--- config.mk ---
export PLATFORM = asap7
export DESIGN_NAME = alarm_snooze_ctrl
export DESIGN_NICKNAME = d
export VERILOG_FILES = /design/src/rtl/alarm_pkg.sv /design/src/rtl/alarm_snooze_ctrl_sec_timer.sv /design/src/rtl/alarm_snooze_ctrl.sv
export SDC_FILE = /design/constraint.sdc
export NUM_CORES = 1
export LEC_CHECK = 0
export BUFFER_PORTS_ARGS = -buffer_cell BUFx3_ASAP7_75t_R
export CAP_MARGIN = 10
export CORE_ASPECT_RATIO = 1.1
export CORE_MARGIN = 1.5
export CORE_UTILIZATION = 56
export CORNER = BC
export CTS_BUF_LIST = BUFx16f_ASAP7_75t_R
export DETAILED_ROUTE_END_ITERATION = 16
export HOLD_SLACK_MARGIN = 3.0
export PLACE_DENSITY_LB_ADDON = 0.08
export SLEW_MARGIN = 20
export SYNTH_ARGS = -nofsm -noshare
export SYNTH_HDL_FRONTEND = slang
export SYNTH_SLANG_ARGS = --single-unit
--- constraint.sdc ---
# times in ps, capacitances in fF
create_clock -name clk -period 375 [get_ports clk]
set_input_delay 18.75 -clock clk [delete_from_list [all_inputs] [get_ports clk]]
set_output_delay 18.75 -clock clk [all_outputs]
set_load 5 [all_outputs]
--- src/rtl/alarm_pkg.sv ---
// Shared definitions for the alarm snooze controller: state encoding and
// default second counts.
package alarm_pkg;

  typedef logic [1:0] state_t;

  localparam state_t IDLE    = 2'd0;
  localparam state_t RINGING = 2'd1;
  localparam state_t SNOOZE  = 2'd2;
  localparam state_t DONE    = 2'd3;

  localparam int unsigned SNOOZE_SEC_DFLT   = 32'd540;
  localparam int unsigned RING_TIMEOUT_DFLT = 32'd600;

endpackage

--- src/rtl/alarm_snooze_ctrl_sec_timer.sv ---
// Seconds timer shared by the ringing and snooze intervals. A load always
// wins; increment/decrement only move on a sec_tick pulse.
module sec_timer #(
  parameter int unsigned TW   = 32'd10,
  parameter int unsigned LAST = 32'd599
) (
  input  logic          clk_i,
  input  logic          rst_ni,
  input  logic          sec_tick_i,
  input  logic          load_i,
  input  logic [TW-1:0] load_val_i,
  input  logic          inc_i,
  input  logic          dec_i,
  output logic          is_one_o,
  output logic          is_last_o
);

  localparam logic [TW-1:0] ONE      = {{(TW-1){1'b0}}, 1'b1};
  localparam logic [TW-1:0] LAST_VAL = TW'(LAST);

  logic [TW-1:0] cnt_q;
  logic [TW-1:0] cnt_d;

  // Next count: load, tick-qualified step up/down, or hold.
  always_comb begin
    cnt_d = cnt_q;
    if (load_i) begin
      cnt_d = load_val_i;
    end else if (sec_tick_i && inc_i) begin
      cnt_d = cnt_q + ONE;
    end else if (sec_tick_i && dec_i) begin
      cnt_d = cnt_q - ONE;
    end else begin
      cnt_d = cnt_q;
    end
  end

  // Count register.
  always_ff @(posedge clk_i or negedge rst_ni) begin
    if (!rst_ni) begin
      cnt_q <= {TW{1'b0}};
    end else begin
      cnt_q <= cnt_d;
    end
  end

  assign is_one_o  = (cnt_q == ONE);
  assign is_last_o = (cnt_q == LAST_VAL);

endmodule

--- src/rtl/alarm_snooze_ctrl.sv ---
// Alarm ring controller: starts ringing on a rising alarm match while armed,
// handles bounded timed snoozes, dismiss, and ring timeout with a sticky
// missed flag.
module alarm_snooze_ctrl
  import alarm_pkg::*;
#(
  parameter int unsigned SNOOZE_SEC       = SNOOZE_SEC_DFLT,
  parameter int unsigned RING_TIMEOUT_SEC = RING_TIMEOUT_DFLT,
  parameter int unsigned MAX_SNOOZES      = 32'd3,
  parameter int unsigned TW               = 32'd10
) (
  input  logic       clk,
  input  logic       rst_btn,
  input  logic       sec_tick,
  input  logic       match,
  input  logic       enable,
  input  logic       snooze,
  input  logic       dismiss,
  output logic       sound,
  output logic       snoozing,
  output logic [1:0] snoozes_left,
  output logic       missed
);

  localparam logic [1:0]    LEFT_INIT  = 2'(MAX_SNOOZES);
  localparam logic [TW-1:0] SNOOZE_VAL = TW'(SNOOZE_SEC);

  state_t        state_q, state_d;
  logic          match_q;
  logic [1:0]    left_q, left_d;
  logic          missed_q, missed_d;
  logic          start;
  logic          tmr_load;
  logic [TW-1:0] tmr_val;
  logic          tmr_inc;
  logic          tmr_dec;
  logic          tmr_is_one;
  logic          tmr_is_last;

  // A level already high when the alarm is armed must not start a ring.
  assign start = match & ~match_q;

  sec_timer #(
    .TW   (TW),
    .LAST (RING_TIMEOUT_SEC - 32'd1)
  ) u_timer (
    .clk_i      (clk),
    .rst_ni     (rst_btn),
    .sec_tick_i (sec_tick),
    .load_i     (tmr_load),
    .load_val_i (tmr_val),
    .inc_i      (tmr_inc),
    .dec_i      (tmr_dec),
    .is_one_o   (tmr_is_one),
    .is_last_o  (tmr_is_last)
  );

  // State, match history, snooze budget and missed flag registers.
  always_ff @(posedge clk or negedge rst_btn) begin
    if (!rst_btn) begin
      state_q  <= IDLE;
      match_q  <= 1'b0;
      left_q   <= LEFT_INIT;
      missed_q <= 1'b0;
    end else begin
      state_q  <= state_d;
      match_q  <= match;
      left_q   <= left_d;
      missed_q <= missed_d;
    end
  end

  // Next state, timer control and budget/missed updates in priority order.
  always_comb begin
    state_d  = state_q;
    left_d   = left_q;
    missed_d = missed_q;
    tmr_load = 1'b0;
    tmr_val  = {TW{1'b0}};
    tmr_inc  = 1'b0;
    tmr_dec  = 1'b0;
    case (state_q)
      IDLE: begin
        tmr_load = 1'b1;
        left_d   = LEFT_INIT;
        if (start && enable) begin
          state_d  = RINGING;
          missed_d = 1'b0;
        end else begin
          state_d = IDLE;
        end
      end
      RINGING: begin
        if (!enable) begin
          state_d = IDLE;
        end else if (dismiss) begin
          state_d = DONE;
        end else if (snooze && (left_q != 2'd0)) begin
          state_d  = SNOOZE;
          tmr_load = 1'b1;
          tmr_val  = SNOOZE_VAL;
          left_d   = left_q - 2'd1;
        end else if (sec_tick && tmr_is_last) begin
          // A snooze on the timeout tick was taken above, so missed stays clear.
          state_d  = DONE;
          missed_d = 1'b1;
        end else begin
          tmr_inc = 1'b1;
        end
      end
      SNOOZE: begin
        if (!enable) begin
          state_d = IDLE;
        end else if (dismiss) begin
          state_d = DONE;
        end else if (sec_tick && tmr_is_one) begin
          state_d  = RINGING;
          tmr_load = 1'b1;
        end else begin
          tmr_dec = 1'b1;
        end
      end
      DONE: begin
        // Hold until the minute passes so the same match cannot re-trigger.
        if (!match) begin
          state_d = IDLE;
        end else begin
          state_d = DONE;
        end
      end
      default: begin
        state_d = IDLE;
      end
    endcase
  end

  // Outputs decoded from registers only, so reset clears them immediately.
  always_comb begin
    sound        = (state_q == RINGING);
    snoozing     = (state_q == SNOOZE);
    snoozes_left = left_q;
    missed       = missed_q;
  end

endmodule

# --- Yosys cells after proc, flatten, opt, wreduce, memory -nomap -nowiden ---
# Index checks and enable logic that the tools add are counted.
word_totals:
  reg_bits: 16
  input_bits: 7
  output_inout_bits: 5
  elab_cells: 79
classes:
  addsub: 3
  n_eq_ne: 13
  mux: 43
  bitwise_logic: 2
  reduce_logical: 13
ops:
  columns: ["op", "n"]
  rows:
  - ["$mux 10", 7]
  - ["$mux 2", 11]
  - ["$mux 1", 21]
  - ["$add 10x1->10 const B", 1]
  - ["$eq 10x1->1 const B", 1]
  - ["$eq 10x10->1 const B", 1]
  - ["$sub 10x1->10 const B", 1]
  - ["$ne 2x2->1 const B", 4]
  - ["$pmux 2 s4", 1]
  - ["$logic_and 1x1->1", 6]
  - ["$reduce_and 6->1", 1]
  - ["$ne 5x3->1 const B", 1]
  - ["$eq 2x2->1 const B", 2]
  - ["$ne 2x1->1 const B", 2]
  - ["$ne 4x3->1 const B", 1]
  - ["$pmux 2 s2", 1]
  - ["$reduce_and 4->1", 1]
  - ["$reduce_bool 2->1", 2]
  - ["$pmux 1 s3", 1]
  - ["$reduce_bool 3->1", 1]
  - ["$eq 2x1->1 const B", 1]
  - ["$logic_not 2->1", 1]
  - ["$pmux 1 s2", 1]
  - ["$reduce_and 2->1", 1]
  - ["other kinds (3)", 3]

# --- Logic depth before layout (Yosys ltp) ---
# Gate-level depths: netlist (run 1).
depth:
  depth_word: 10
  mapped_depth: 9
  ltp_nobuf: 6

# --- By module ---
# From an unflattened synthesis (run 1), not the netlist that was laid out.
hier_totals:
  hier_cells: 151
  hier_area_um2: 19.741
modules_own_cells:
  columns: ["mod", "n_inst", "cells_each", "area_per_inst_um2", "seq_area_each_um2"]
  rows:
  - ["sec_timer", 1, 98, 13.137, 3.791]
  - ["alarm_snooze_ctrl", 1, 53, 6.605, 2.274]

# --- Worst setup path after synthesis (run 1) ---
# OpenSTA, ideal clock, no wires.
synth_path:
  path_type: "register to register"
  startpoint: "register state_q[0]"
  endpoint: "register u_timer.cnt_q[8]"
  setup_time_ps: 14.8
  arrival_time_ps: 203.7
  t_required_ps: 360.2
  setup_slack_ps: 156.5
  stages_incl_launch_ff: 10
  n_path_buf: 3
  synth_period_minus_slack_ps: 218.5
  cell_sequence: "DFFASRHQNx1 > BUFx6f > INVx5 > AND4x2 > AND4x1 > BUFx6f > AO21x1 > BUFx6f > AND4x1 > AO221x2"
synth_via:
  elab_chain_len: 5
  elab_cells_between_ends: 12
  classes_between: "2 x eq/ne; 6 x mux; 4 x reduce/logical"
synth_lines:
  columns: ["element", "line_no", "text"]
  rows:
  - ["from (decl)", "alarm_snooze_ctrl.sv:28", "state_t state_q, state_d;"]
  - ["from (signal assigned)", "alarm_snooze_ctrl.sv:66", "state_q <= state_d;"]
  - ["$eq 2x1->1", "alarm_snooze_ctrl.sv:82", "case (state_q)"]
  - ["$mux 1", "alarm_snooze_ctrl.sv:82", null]
  - ["$logic_and 1x1->1", "alarm_snooze_ctrl_sec_timer.sv:29", "end else if (sec_tick_i && inc_i) begin"]
  - ["$mux 10", "alarm_snooze_ctrl_sec_timer.sv:29", null]
  - ["$mux 10", "alarm_snooze_ctrl_sec_timer.sv:27", "if (load_i) begin"]
  - ["to (signal assigned)", "alarm_snooze_ctrl_sec_timer.sv:41", "cnt_q <= {TW{1'b0}};"]
  - ["to (signal assigned)", "alarm_snooze_ctrl_sec_timer.sv:43", "cnt_q <= cnt_d;"]
  - ["to (decl)", "alarm_snooze_ctrl_sec_timer.sv:21", "logic [TW-1:0] cnt_q;"]
# Several ways; a longest one is shown, not always the timed one.
# A chain may end at the register's enable or synchronous reset.

# --- Final worst setup path (run 1) ---
# Ends and elaborated chain as after synthesis.

==> insert_results.sql, run 1 <==
INSERT INTO impl_metrics (metric_group, metric, value, unit) VALUES
('timing', 'setup_viol_count_final', '0', ''),
('clocking', 'tritoncts.num_buffers', '3', ''),
('setup_path', 'criticalPathCategory', 'flop to flop', ''),
('global_route', 'wire_length_of_the_first_global_routing_pass', '658', 'um'),
('detailed_routing', 'vias', '1698', ''),
('cells_and_area', 'multi_input_comb_area', '12.7', 'um2'),
('placement', 'detailed_place_hpwl', '321', 'um'),
('power', 'post-layout-total-power', '451', 'uW'),
('setup_path', 'cp.arrival', '281', 'ps'),
('cells_and_area', 'final_nets', '194', ''),
('timing', 'max_freq', '3750', 'MHz'),
('global_route', 'globalRouteTotalUtil', '0.0614', ''),
('setup_path', 'timing.critical_path.from_type', 'flop', ''),
('timing', 'post-route-min-period', '267', 'ps'),
('timing', 'rsz0062_at_grt', 'no', ''),
('floorplanning', 'fp.dieArea', '83.1', 'um2'),
('floorplanning', 'area_inside_the_core_boundary', '35.9', 'um2'),
('global_route', 'first_global_vias', '1460', ''),
('floorplanning', 'chipWidth', '8.83', 'um'),
('detailed_routing', 'wire_per_inst', '1.82', 'um'),
('setup_path', 'crit_path_max_incr_delay', '70', 'ps'),
('logic_synthesis', 'post_synth_num_cell_types', '39', ''),
('detailed_routing', 'topRoutingLayerUsed', 'M5', ''),
('global_route', 'globalRoute.totalOverflow', '0', ''),
('status', 'run_status', 'complete, no violations', ''),
('logic_synthesis', 'synth-seq-cells', '16', ''),
('logic_synthesis', 'synth_top_cells_by_area', 'DFFASRHQNx1_ASAP7_75t_R (29%), AND3x1_ASAP7_75t_R (5.8%), NAND2x1_ASAP7_75t_R (5.4%), INVx1_ASAP7_75t_R (3.8%), BUFx6f_ASAP7_75t_R (3.5%)', ''),
('clocking', 'tritoncts_clock_tree', 'built', ''),
('clocking', 'cts.sinks', '16', ''),
('global_route', 'grt_max_degree', '17', ''),
('logic_synthesis', 'synth_warnings', '1', ''),
('cells_and_area', 'n_antenna_cell', '0', ''),
('cells_and_area', 'number_of_non_filler_instances_in_the_completed_layout', '232', ''),
('logic_synthesis', 'syn_inst', '164', ''),
('setup_path', 'critical_path.slowest_cell', 'DFFASRHQNx1_ASAP7_75t_R', ''),
('clocking', 'cts_root_buffer', 'BUFx16f_ASAP7_75t_R', ''),
('cells_and_area', 'ff_latch_area', '6.07', 'um2'),
('timing', 'timing.final.hold_violations', '0', ''),
('detailed_routing', 'postRouteAntennaNets', '0', ''),
('floorplanning', 'ios', '12', ''),
('timing', 'timing.slew.headroom', '0.767', ''),
('power', 'power.leakage', '0.0132', 'uW'),
('placement', 'place_inst', '226', ''),
('detailed_routing', 'drt_iter0_drc', '41', ''),
('setup_path', 'worst_path_most_repeated_cell', 'AND4x1_ASAP7_75t_R', ''),
('placement', 'port_buffers', '11', ''),
('clocking', 'cts_post_setup_buffers_inserted', '0', ''),
('detailed_routing', 'm3_wirelength', '205', 'um'),
('clocking', 'cts.htree.levels', '1', ''),
('clocking', 'clk-insertion-delay-late', '29', 'ps'),
('detailed_routing', 'drt_wl_total', '422', 'um'),
('job', 'max-cap-violations', '0', ''),
('logic_synthesis', 'yosysSeqAreaShare', '0.290', ''),
('setup_path', 'cp-end-kind', 'flop', ''),
('floorplanning', 'row_count', '23', ''),
('logic_synthesis', 'mean_instance_size_in_the_synthesized_netlist', '0.128', 'um2'),
('detailed_routing', 'detailroute.wirelength.m4', '49', 'um'),
('setup_path', 'critical_path.max_fanout', '10', ''),
('logic_synthesis', 'synth_top_area_cell', 'DFFASRHQNx1_ASAP7_75t_R', ''),
('floorplanning', 'die_h', '9.41', 'um'),
('timing', 'tightestPinTransition', '74.7', 'ps'),
('setup_path', 'req_time_crit_path', '389', 'ps'),
('clocking', 'cts-root-to-sink-buffers', '2', ''),
('timing', 'final.period_utilization', '0.711', ''),
('logic_synthesis', 'syn_area', '20.9', 'um2'),
('worst_hold_path', 'hold_path_class', 'input port to asynchronous set/reset pin', ''),
('timing', 'fin_skew', '1.70', 'ps'),
('cells_and_area', 'drive_above_1_share', '0.263', ''),
('detailed_routing', 'viasPerCell', '7.32', ''),
('timing', 'setup_tns', '0', 'ps'),
('clocking', 'cts.clk_slew.worst_paths', '8', 'ps');
==> synth_stat cells <==
library cell,count
AND2x2_ASAP7_75t_R,8
AND2x4_ASAP7_75t_R,2
AND3x1_ASAP7_75t_R,14
AND4x1_ASAP7_75t_R,7
AND4x2_ASAP7_75t_R,1
AND5x1_ASAP7_75t_R,2
AND5x2_ASAP7_75t_R,1
AO21x1_ASAP7_75t_R,8
AO21x2_ASAP7_75t_R,1
AO221x1_ASAP7_75t_R,1
AO221x2_ASAP7_75t_R,1
AO22x1_ASAP7_75t_R,2
AO32x1_ASAP7_75t_R,2
AOI211x1_ASAP7_75t_R,1
AOI21x1_ASAP7_75t_R,2
AOI22x1_ASAP7_75t_R,3
BUFx2_ASAP7_75t_R,1
BUFx3_ASAP7_75t_R,2
BUFx4f_ASAP7_75t_R,2
BUFx6f_ASAP7_75t_R,5
DFFASRHQNx1_ASAP7_75t_R,16
INVx1_ASAP7_75t_R,18
INVx2_ASAP7_75t_R,1
INVx5_ASAP7_75t_R,1
NAND2x1_ASAP7_75t_R,13
NAND3x1_ASAP7_75t_R,3
NOR2x1_ASAP7_75t_R,2
NOR3x1_ASAP7_75t_R,3
OA211x2_ASAP7_75t_R,3
OA21x2_ASAP7_75t_R,7
OA22x2_ASAP7_75t_R,1
OA33x2_ASAP7_75t_R,2
OAI21x1_ASAP7_75t_R,6
OR2x2_ASAP7_75t_R,1
OR3x1_ASAP7_75t_R,8
OR4x1_ASAP7_75t_R,7
OR5x1_ASAP7_75t_R,3
TIEHIx1_ASAP7_75t_R,1
XNOR2x2_ASAP7_75t_R,2
==> where the power goes <==
part	internal (uW)	switching, uW
Combinational	115	117
Sequential	76.5	40.8
Clock	73.7	28.1
Total	266	185
==> registers in the layout, summed over array words and instances, names as in the netlist <==
register	cells
state_q	2
u_timer.cnt_q	10
match_q	1
snoozes_left	2
missed	1
==> logic make-up (layout without fill, tap and decap cells) <==
family,count (synthesis),count (layout),synth area share
other cells,1,16,0.00209
flops,16,16,0.290
buf+inv,30,37,0.103
simple gates,75,75,0.368
xor+xnor,2,2,0.0153
compound gates,40,40,0.222
==> critical path: cells and delay by family (launching register included) <==
kind                   cells  cell delay (ps)
and+or+nand+nor            3              110
AOI/OAI and AO/OA          2               56
buffers and inverters      1               14
DFF                        1               70
==> per-layer routing <==
| metal | GRT usage | vias to the layer above |
|---|---|---|
| M1 | - | 629 |
| M2 | 0.145 | 917 |
| M3 | 0.121 | 133 |
| M4 | 0.0149 | 19 |
| M5 | 0.0162 | 0 |
| M6 | 0 | 0 |
| M7 | 0 | - |
==> area by class of cell <==
cell class              instances  share of cell area
repair buffers                 13              0.0465
flip-flops and latches         16               0.254
tie cells                      16              0.0293
inverters                      20              0.0397
clock inverters                 1             0.00244
multi-input cells             117               0.531
clock buffers                   3              0.0403
well taps                      46              0.0562
==> repair_timing <==
item                      4_1_cts  5_1_grt
hold buffers                    2        0
hold endpoints to repair       17        0
gates resized for setup         0        0
==> metrics by stage <==
step	setup WS (ps)	hold slack (ps)	instance area, um2
floorplan	156	-7.04	21.6
global placement	117	21.5	22.7
detailed placement	113	21.7	22.7
CTS	111	3.61	23.9
global route	103	3.59	23.9
finish	108	3.31	23.9
==> worst paths after layout <==
| check | start | endpoint | slack, ps | depth (start not counted) |
|---|---|---|---|---|
| setup reg to reg | state_q[0]$_DFFE_PN0P_ | u_timer.cnt_q[8]$_DFFE_PN0P_ | 108 | 6 |
| setup / recovery | state_q[0]$_DFFE_PN0P_ | u_timer.cnt_q[8]$_DFFE_PN0P_ | 108 | 6 |
| max in group asynchronous | rst_btn | snoozes_left[0]$_DFFE_PN1P_ | 347 | 2 |
| min in group clk | match | match_q$_DFF_PN0_ | 4 | 2 |
| hold reg to reg | snoozes_left[1]$_DFFE_PN1P_ | snoozes_left[1]$_DFFE_PN1P_ | 43 | 1 |
| hold / removal | rst_btn | state_q[0]$_DFFE_PN0P_ | 3 | 2 |
==> cell usage in the layout (no fill, tap or decap), types with 2 or more instances in the layout <==
cell                     synthesis  final
OA211x2_ASAP7_75t_R              3      3
XNOR2x2_ASAP7_75t_R              2      2
OR4x1_ASAP7_75t_R                7      7
AND5x1_ASAP7_75t_R               2      2
NOR3x1_ASAP7_75t_R               3      3
DFFASRHQNx1_ASAP7_75t_R         16     16
AO21x1_ASAP7_75t_R               8      8
AOI22x1_ASAP7_75t_R              3      3
INVx1_ASAP7_75t_R               18     18
NOR2x1_ASAP7_75t_R               2      2
OA21x2_ASAP7_75t_R               7      7
AND4x1_ASAP7_75t_R               7      7
INVx2_ASAP7_75t_R                1      2
OAI21x1_ASAP7_75t_R              6      6
TIEHIx1_ASAP7_75t_R              1     16
AND2x2_ASAP7_75t_R               8      8
BUFx16f_ASAP7_75t_R              0      3
AND3x1_ASAP7_75t_R              14     14
OR5x1_ASAP7_75t_R                3      3
NAND2x1_ASAP7_75t_R             13     13
NAND3x1_ASAP7_75t_R              3      3
OR3x1_ASAP7_75t_R                8      8
AO22x1_ASAP7_75t_R               2      2
AOI21x1_ASAP7_75t_R              2      2
BUFx2_ASAP7_75t_R                1      2
BUFx3_ASAP7_75t_R                2     11
AO32x1_ASAP7_75t_R               2      2
AND2x4_ASAP7_75t_R               2      2
OA33x2_ASAP7_75t_R               2      2
Note: power is estimated with default switching activity, not from simulation.
==> run 2, diff against run 1 <==
==> constraint.sdc (replaced) <==
# times in ps, capacitances in fF
create_clock -name clk -period 280 [get_ports clk]
set_input_delay 14 -clock clk [delete_from_list [all_inputs] [get_ports clk]]
set_output_delay 14 -clock clk [all_outputs]
set_load 5 [all_outputs]
==> run 2 against run 1 <==
Maximum frequency grew 7.8%. Sequential share of layout area fell by 0.35 points. Clock skew is 0.39 ps lower. Wire length grew 3.1%.
==> insert_results.sql, run 2 (synthesized netlist as in run 1, its figures left out) <==
INSERT INTO impl_metrics (metric_group, metric, value, unit) VALUES
('placement', 'detailed_place.area', '22.9', 'um2'),
('clocking', 'cts.clk_slew.worst_paths', '7', 'ps'),
('timing', 'slew_viol_final', '0', ''),
('detailed_routing', 'residual_drc_count', '0', ''),
('detailed_routing', 'drt_wl_total', '435', 'um'),
('timing', 'fin_skew', '1.31', 'ps'),
('floorplanning', 'row_count', '23', ''),
('cells_and_area', 'fillCellCount', '218', ''),
('detailed_routing', 'firstDrtPassIters', '2', ''),
('timing', 'rsz0062_at_grt', 'no', ''),
('timing', 'final.period_utilization', '0.884', ''),
('cells_and_area', 'final_nets', '199', ''),
('setup_path', 'cp_top_family', 'simple AND/OR/NAND/NOR gates', ''),
('setup_path', 'r2r.worst_path.cells', '6', ''),
('clocking', 'clk-insertion-delay-late', '28', 'ps'),
('setup_path', 'critical_path.max_fanout', '10', ''),
('placement', 'port_buffers', '11', ''),
('cells_and_area', 'n_antenna_cell', '0', ''),
('detailed_routing', 'wire_per_inst', '1.84', 'um'),
('setup_path', 'cp.arrival', '262', 'ps'),
('cells_and_area', 'post-route-util', '0.674', ''),
('cells_and_area', 'syn_to_final_growth', '15.5', '%'),
('status', 'run_status', 'complete, no violations', ''),
('cells_and_area', 'final_cell_area', '24.2', 'um2'),
('clocking', 'tritoncts.num_buffers', '3', ''),
('setup_path', 'req_time_crit_path', '294', 'ps'),
('cells_and_area', 'layout_commonest_cell', 'INVx1_ASAP7_75t_R', ''),
('power', 'power.leakage', '0.0135', 'uW'),
('global_route', 'globalRouteTotalUtil', '0.0672', ''),
('timing', 'setup_viol_count_final', '0', ''),
('timing', 'max_freq', '4040', 'MHz'),
('job', 'max-cap-violations', '0', ''),
('clocking', 'tritoncts_clock_tree', 'built', ''),
('clocking', 'cts_root_buffer', 'BUFx16f_ASAP7_75t_R', ''),
('setup_path', 'timing.critical_path.from_type', 'flop', ''),
('timing', 'tightestPinTransition', '75.3', 'ps'),
('power', 'power.share.sequential', '0.251', ''),
('cells_and_area', 'drive_above_1_share', '0.279', ''),
('setup_path', 'crit_path_max_incr_delay', '70', 'ps'),
('power', 'internal_power', '358', 'uW'),
('detailed_routing', 'viasPerCell', '7.27', ''),
('setup_path', 'number_of_buffers_and_inverters_on_the_critical_path', '1', ''),
('clocking', 'cts.htree.levels', '1', ''),
('setup_path', 'crit_cells', '6', ''),
('floorplanning', 'ios', '12', ''),
('power', 'ir_drop', '15300', 'uV'),
('timing', 'post-route-min-period', '247', 'ps'),
('floorplanning', 'area_inside_the_core_boundary', '35.9', 'um2'),
('floorplanning', 'chipWidth', '8.83', 'um'),
('power', 'power.clock.fraction', '0.221', ''),
('timing', 'timing.slew.headroom', '0.765', ''),
('cells_and_area', 'most-common-layout-cells', 'INVx1_ASAP7_75t_R (18), DFFASRHQNx1_ASAP7_75t_R (16), TIEHIx1_ASAP7_75t_R (16), AND3x1_ASAP7_75t_R (14)', ''),
('floorplanning', 'die_h', '9.41', 'um'),
('setup_path', 'crit_path_cell_trace', 'INVx5, AND4x2, AND4x1, AO21x1, AND4x1, AO221x2', ''),
('placement', 'detailed_place_hpwl', '325', 'um'),
('power', 'combinationalPowerShare', '0.528', ''),
('detailed_routing', 'postRouteAntennaNets', '0', ''),
('setup_path', 'critical_path.slowest_cell', 'DFFASRHQNx1_ASAP7_75t_R', ''),
('floorplanning', 'fp.dieArea', '83.1', 'um2'),
('timing', 'timing.final.hold_violations', '0', ''),
('global_route', 'grt_max_degree', '15', ''),
('setup_path', 'worst_path_most_repeated_cell', 'AND4x1_ASAP7_75t_R', ''),
('global_route', 'globalRoute.totalOverflow', '0', ''),
('clocking', 'cts-root-to-sink-buffers', '2', ''),
('clocking', 'cts.sinks', '16', ''),
('cells_and_area', 'largest_register', 'u_timer.cnt_q', ''),
('placement', 'gp_congestion', '0.515', ''),
('floorplanning', 'start_util', '0.584', ''),
('worst_hold_path', 'hold_path_class', 'input port to asynchronous set/reset pin', ''),
('setup_path', 'criticalPathCategory', 'flop to flop', ''),
('power', 'power_density', '24900', 'mW/mm2'),
('global_route', 'first_global_vias', '1536', ''),
('detailed_routing', 'vias', '1715', ''),
('detailed_routing', 'drt_iter0_drc', '83', ''),
('timing', 'setup_tns', '0', 'ps'),
('cells_and_area', 'largest_register_ffs', '10', ''),
('power', 'p_sw_frac', '0.406', ''),
('power', 'net-switching-power', '245', 'uW'),
('setup_path', 'cp-end-kind', 'flop', ''),
('global_route', 'wire_length_of_the_first_global_routing_pass', '720', 'um');
## run 2: layout make-up
| class | instances | area [um2] | share of cell area |
|---|---|---|---|
| multi-input cells | 117 | 12.7 | 0.524 |
| well taps | 46 | 1.34 | 0.0555 |
| tie cells | 16 | 0.700 | 0.0289 |
| inverters | 20 | 0.948 | 0.0392 |
| repair buffers | 18 | 1.50 | 0.0621 |
| flip-flops and latches | 16 | 6.07 | 0.251 |
| clock buffers | 3 | 0.962 | 0.0398 |
## run 2: power groups by stage
| stage | clock network, uW | registers (uW) | logic [uW] |
|---|---|---|---|
| after floorplan | 0 | 122 | 322 |
| final | 133 | 152 | 318 |
| after global routing | 138 | 154 | 331 |
| after detailed placement | 0 | 152 | 314 |
| after CTS | 134 | 152 | 317 |
| after global placement | 0 | 151 | 313 |
## run 2: repair_timing
item	in CTS	in global routing
hold buffers	5	0
setup buffers	0	0
endpoints found under the hold margin	17	0
resized for setup	0	0
## run 2: worst paths after layout
check	from	slack [ps]	end
setup / recovery	state_q[0]$_DFFE_PN0P_	33	u_timer.cnt_q[8]$_DFFE_PN0P_
hold / removal	rst_btn	4	snoozes_left[0]$_DFFE_PN1P_
setup reg to reg	state_q[0]$_DFFE_PN0P_	33	u_timer.cnt_q[8]$_DFFE_PN0P_
hold reg to reg	snoozes_left[1]$_DFFE_PN1P_	44	snoozes_left[1]$_DFFE_PN1P_
max in group asynchronous	rst_btn	239	u_timer.cnt_q[9]$_DFFE_PN0P_
min in group clk	snooze	10	snoozes_left[0]$_DFFE_PN1P_
## run 2: per-layer routing
layer / routed length [um] / track usage / share of wire / vias up
M7: 0 / 0 / 0 / -
M2: 148 / 0.152 / 0.34 / 916
M3: 216 / 0.133 / 0.50 / 149
M4: 57 / 0.0183 / 0.13 / 13
M5: 12 / 0.0228 / 0.028 / 0
M1: - / - / - / 637
M6: 0 / 0 / 0 / 0
## run 2: through the flow
step                hold WS (ps)  power, uW  worst slack, ps  std cells
floorplan                  -11.8        444             61.5        179
global placement            16.7        464             39.0        228
detailed placement          16.9        467             35.9        228
CTS                         3.31        603             35.0        236
global route                3.95        623             24.3        236
finish                      3.57        603             32.6        236
## run 2: worst reg2reg max path, stage by stage (launching register included)
cell	delay, ps
DFFASRHQNx1_ASAP7_75t_R	70
INVx5_ASAP7_75t_R	16
AND4x2_ASAP7_75t_R	35
AND4x1_ASAP7_75t_R	31
AO21x1_ASAP7_75t_R	36
AND4x1_ASAP7_75t_R	30
AO221x2_ASAP7_75t_R	16
==> run 3, diff against run 2 <==
--- a/config.mk
+++ b/config.mk
@@ -5,13 +5,13 @@
 export SDC_FILE = /design/constraint.sdc
 export NUM_CORES = 1
 export LEC_CHECK = 0
+export ABC_AREA = 1
 export BUFFER_PORTS_ARGS = -buffer_cell BUFx3_ASAP7_75t_R
 export CAP_MARGIN = 10
-export CORE_ASPECT_RATIO = 1.1
+export CORE_ASPECT_RATIO = 1.4
 export CORE_MARGIN = 1.5
 export CORE_UTILIZATION = 56
 export CORNER = BC
-export CTS_BUF_LIST = BUFx16f_ASAP7_75t_R
 export DETAILED_ROUTE_END_ITERATION = 16
 export HOLD_SLACK_MARGIN = 3.0
 export PLACE_DENSITY_LB_ADDON = 0.08
==> run 3 against run 2 <==
Clock skew rose by 1.2 ps. Hold slack improved by 1.1 ps. Maximum frequency is 1.6% lower. Combinational power up 56%. Cell count rose by 22%. Die area increased by 9.3%. Global-route usage is 0.28 points lower. Cell area rose by 14%. Sequential power is 5% higher. Core utilization fell by 0.79 points. Register-to-register slack got worse by 4 ps. Critical path type unchanged. Largest cell class unchanged. Highest routed layer unchanged.
==> insert_results.sql, run 3 <==
INSERT INTO impl_metrics (metric_group, metric, value, unit) VALUES
('status', 'run_status', 'complete, no violations', ''),
('cells_and_area', 'n_antenna_cell', '0', ''),
('logic_synthesis', 'synth_top_area_share', '0.256', ''),
('floorplanning', 'fp.dieArea', '90.8', 'um2'),
('timing', 'tightestPinTransition', '71.0', 'ps'),
('global_route', 'first_global_vias', '1619', ''),
('floorplanning', 'ios', '12', ''),
('worst_hold_path', 'hold_path_class', 'input port to asynchronous set/reset pin', ''),
('power', 'ir_drop', '11000', 'uV'),
('logic_synthesis', 'synth_top_area_cell', 'DFFASRHQNx1_ASAP7_75t_R', ''),
('setup_path', 'critical_path.max_fanout', '6', ''),
('clocking', 'cts.sinks', '16', ''),
('clocking', 'cts.clk_slew.worst_paths', '24', 'ps'),
('setup_path', 'cp-end-kind', 'flop', ''),
('detailed_routing', 'vias', '1707', ''),
('logic_synthesis', 'syn_inst', '199', ''),
('timing', 'setup_viol_count_final', '0', ''),
('setup_path', 'criticalPathCategory', 'flop to flop', ''),
('timing', 'slew_viol_final', '0', ''),
('timing', 'rsz0062_at_grt', 'no', ''),
('detailed_routing', 'wire_per_inst', '1.55', 'um'),
('detailed_routing', 'postRouteAntennaNets', '0', ''),
('clocking', 'clk-insertion-delay-late', '34', 'ps'),
('power', 'power.leakage', '0.0148', 'uW'),
('job', 'max-cap-violations', '0', ''),
('cells_and_area', 'fillCellCount', '237', ''),
('cells_and_area', 'largest_register', 'u_timer.cnt_q', ''),
('logic_synthesis', 'synth_warnings', '1', ''),
('power', 'power_density', '26100', 'mW/mm2'),
('clocking', 'cts_post_setup_buffers_inserted', '0', ''),
('timing', 'max_freq', '3980', 'MHz'),
('clocking', 'cts-root-to-sink-buffers', '2', ''),
('timing', 'setup_tns', '0', 'ps'),
('logic_synthesis', 'post_synth_num_cell_types', '30', ''),
('logic_synthesis', 'asyncSetResetFlopFracSynth', '1.00', ''),
('cells_and_area', 'drive_above_1_share', '0.245', ''),
('logic_synthesis', 'synthMostInstantiatedCell', 'NOR2x1_ASAP7_75t_R', ''),
('placement', 'port_buffers', '11', ''),
('cells_and_area', 'largest_register_ffs', '10', ''),
('detailed_routing', 'firstDrtPassIters', '2', ''),
('logic_synthesis', 'mean_instance_size_in_the_synthesized_netlist', '0.119', 'um2'),
('timing', 'timing.final.hold_violations', '0', ''),
('cells_and_area', 'ff_latch_area', '6.07', 'um2'),
('cells_and_area', 'most-common-layout-cells', 'NOR2x1_ASAP7_75t_R (32), INVx1_ASAP7_75t_R (27), NAND2x1_ASAP7_75t_R (25), OAI21x1_ASAP7_75t_R (19)', ''),
('placement', 'dp_slack', '33.7', 'ps'),
('setup_path', 'timing.critical_path.from_type', 'flop', ''),
('clocking', 'cts.htree.levels', '1', ''),
('global_route', 'globalRouteTotalUtil', '0.0644', ''),
('timing', 'finalHoldWorstSlack', '4.66', 'ps'),
('detailed_routing', 'viasPerCell', '5.91', ''),
('logic_synthesis', 'synth_top_cells_by_area', 'DFFASRHQNx1_ASAP7_75t_R (26%), NOR2x1_ASAP7_75t_R (12%), OAI21x1_ASAP7_75t_R (9.4%), NAND2x1_ASAP7_75t_R (9.2%), XOR2x2_ASAP7_75t_R (5.4%)', ''),
('timing', 'final_critical_path_setup_slack', '28.7', 'ps'),
('clocking', 'tritoncts.num_buffers', '3', ''),
('floorplanning', 'row_count', '28', ''),
('timing', 'final.period_utilization', '0.898', ''),
('cells_and_area', 'final_nets', '241', ''),
('floorplanning', 'area_inside_the_core_boundary', '41.2', 'um2'),
('logic_synthesis', 'synth-seq-cells', '16', ''),
('global_route', 'grt_max_degree', '17', ''),
('setup_path', 'req_time_crit_path', '301', 'ps'),
('timing', 'post-route-min-period', '251', 'ps'),
('logic_synthesis', 'synth.top_cells.by_count', 'NOR2x1_ASAP7_75t_R (32), INVx1_ASAP7_75t_R (27), NAND2x1_ASAP7_75t_R (25)', ''),
('placement', 'detailed_place_hpwl', '373', 'um'),
('detailed_routing', 'drt_iter0_drc', '27', ''),
('detailed_routing', 'drt_wl_total', '448', 'um'),
('global_route', 'wire_length_of_the_first_global_routing_pass', '737', 'um'),
('placement', 'gp_congestion', '0.539', ''),
('clocking', 'cts_hold_buffers', '5', ''),
('global_route', 'globalRoute.totalOverflow', '0', ''),
('floorplanning', 'die_h', '10.7', 'um'),
('clocking', 'tritoncts_clock_tree', 'built', ''),
('cells_and_area', 'syn_to_final_growth', '16.1', '%'),
('timing', 'fin_skew', '2.49', 'ps'),
('floorplanning', 'chipWidth', '8.49', 'um'),
('logic_synthesis', 'yosys_most_used_dff', 'DFFASRHQNx1_ASAP7_75t_R', ''),
('cells_and_area', 'multi_input_comb_area', '15.4', 'um2'),
('floorplanning', 'start_util', '0.574', ''),
('clocking', 'postCtsResizedCells', '0', ''),
('logic_synthesis', 'yosysSeqAreaShare', '0.256', ''),
('setup_path', 'cp.arrival', '273', 'ps'),
('power', 'post-layout-total-power', '717', 'uW'),
('cells_and_area', 'layout_commonest_cell', 'NOR2x1_ASAP7_75t_R', ''),
('clocking', 'cts_root_buffer', 'BUFx2_ASAP7_75t_R', ''),
('detailed_routing', 'residual_drc_count', '0', ''),
('timing', 'timing.slew.headroom', '0.778', ''),
('logic_synthesis', 'syn_area', '23.7', 'um2');
run 3: worst paths after layout:
| path | depth (start not counted) | end | slack [ps] | start |
|---|---|---|---|---|
| setup / recovery | 9 | u_timer.cnt_q[2]$_DFFE_PN0P_ | 29 | u_timer.cnt_q[7]$_DFFE_PN0P_ |
| hold / removal | 3 | u_timer.cnt_q[1]$_DFFE_PN0P_ | 5 | rst_btn |
| setup reg to reg | 9 | u_timer.cnt_q[2]$_DFFE_PN0P_ | 29 | u_timer.cnt_q[7]$_DFFE_PN0P_ |
| hold reg to reg | 1 | snoozes_left[0]$_DFFE_PN1P_ | 44 | snoozes_left[0]$_DFFE_PN1P_ |
| max in group asynchronous | 3 | snoozes_left[0]$_DFFE_PN1P_ | 244 | rst_btn |
| min in group clk | 3 | missed$_DFFE_PN0P_ | 10 | enable |
run 3: worst max-delay path, cell delays in order, from the launching register on:
cell and delay [ps]:
DFFASRHQNx1_ASAP7_75t_R 62, NAND2x2_ASAP7_75t_R 25, NOR2x1_ASAP7_75t_R 18, NAND2x1_ASAP7_75t_R 14, OAI21x1_ASAP7_75t_R 21, AOI21x1_ASAP7_75t_R 41, INVx4_ASAP7_75t_R 12, NAND2x2_ASAP7_75t_R 18
NOR2x1_ASAP7_75t_R 13, AOI21x1_ASAP7_75t_R 10
run 3: per-layer routing:
metal | global-route usage | vias up | wire [um]
M7 | 0 | - | 0
M2 | 0.125 | 947 | 152
M5 | 0.0142 | 0 | 7
M3 | 0.154 | 64 | 263
M4 | 0.0126 | 12 | 25
M1 | - | 684 | -
M6 | 0 | 0 | 0
run 3: through the flow:
stage,util,instance area [um2],cells
floorplan,-,24.3,214
global placement,0.648,26.7,280
detailed placement,0.648,26.7,280
CTS,0.666,27.5,289
global route,0.666,27.5,289
finish,0.666,27.5,289
run 3: kinds of logic after synthesis:
| group | synth area share |
|---|---|
| compound gates | 0.221 |
| xor+xnor | 0.0610 |
| buf+inv | 0.0924 |
| flops | 0.256 |
| other cells | 0.00185 |
| simple gates | 0.367 |
run 3: layout make-up:
class / count / area share
multi-input cells: 144 / 0.559
flip-flops and latches: 16 / 0.221
repair buffers: 20 / 0.0610
inverters: 33 / 0.0594
well taps: 56 / 0.0594
tie cells: 16 / 0.0255
clock buffers: 4 / 0.0143
run 3: power breakdown:
group,switching [uW],leakage [uW],internal (uW)
Combinational,290,0.0128,206
Clock,30.8,0.000283,30.6
Sequential,47.3,0.00177,112
Total,368,0.0148,349
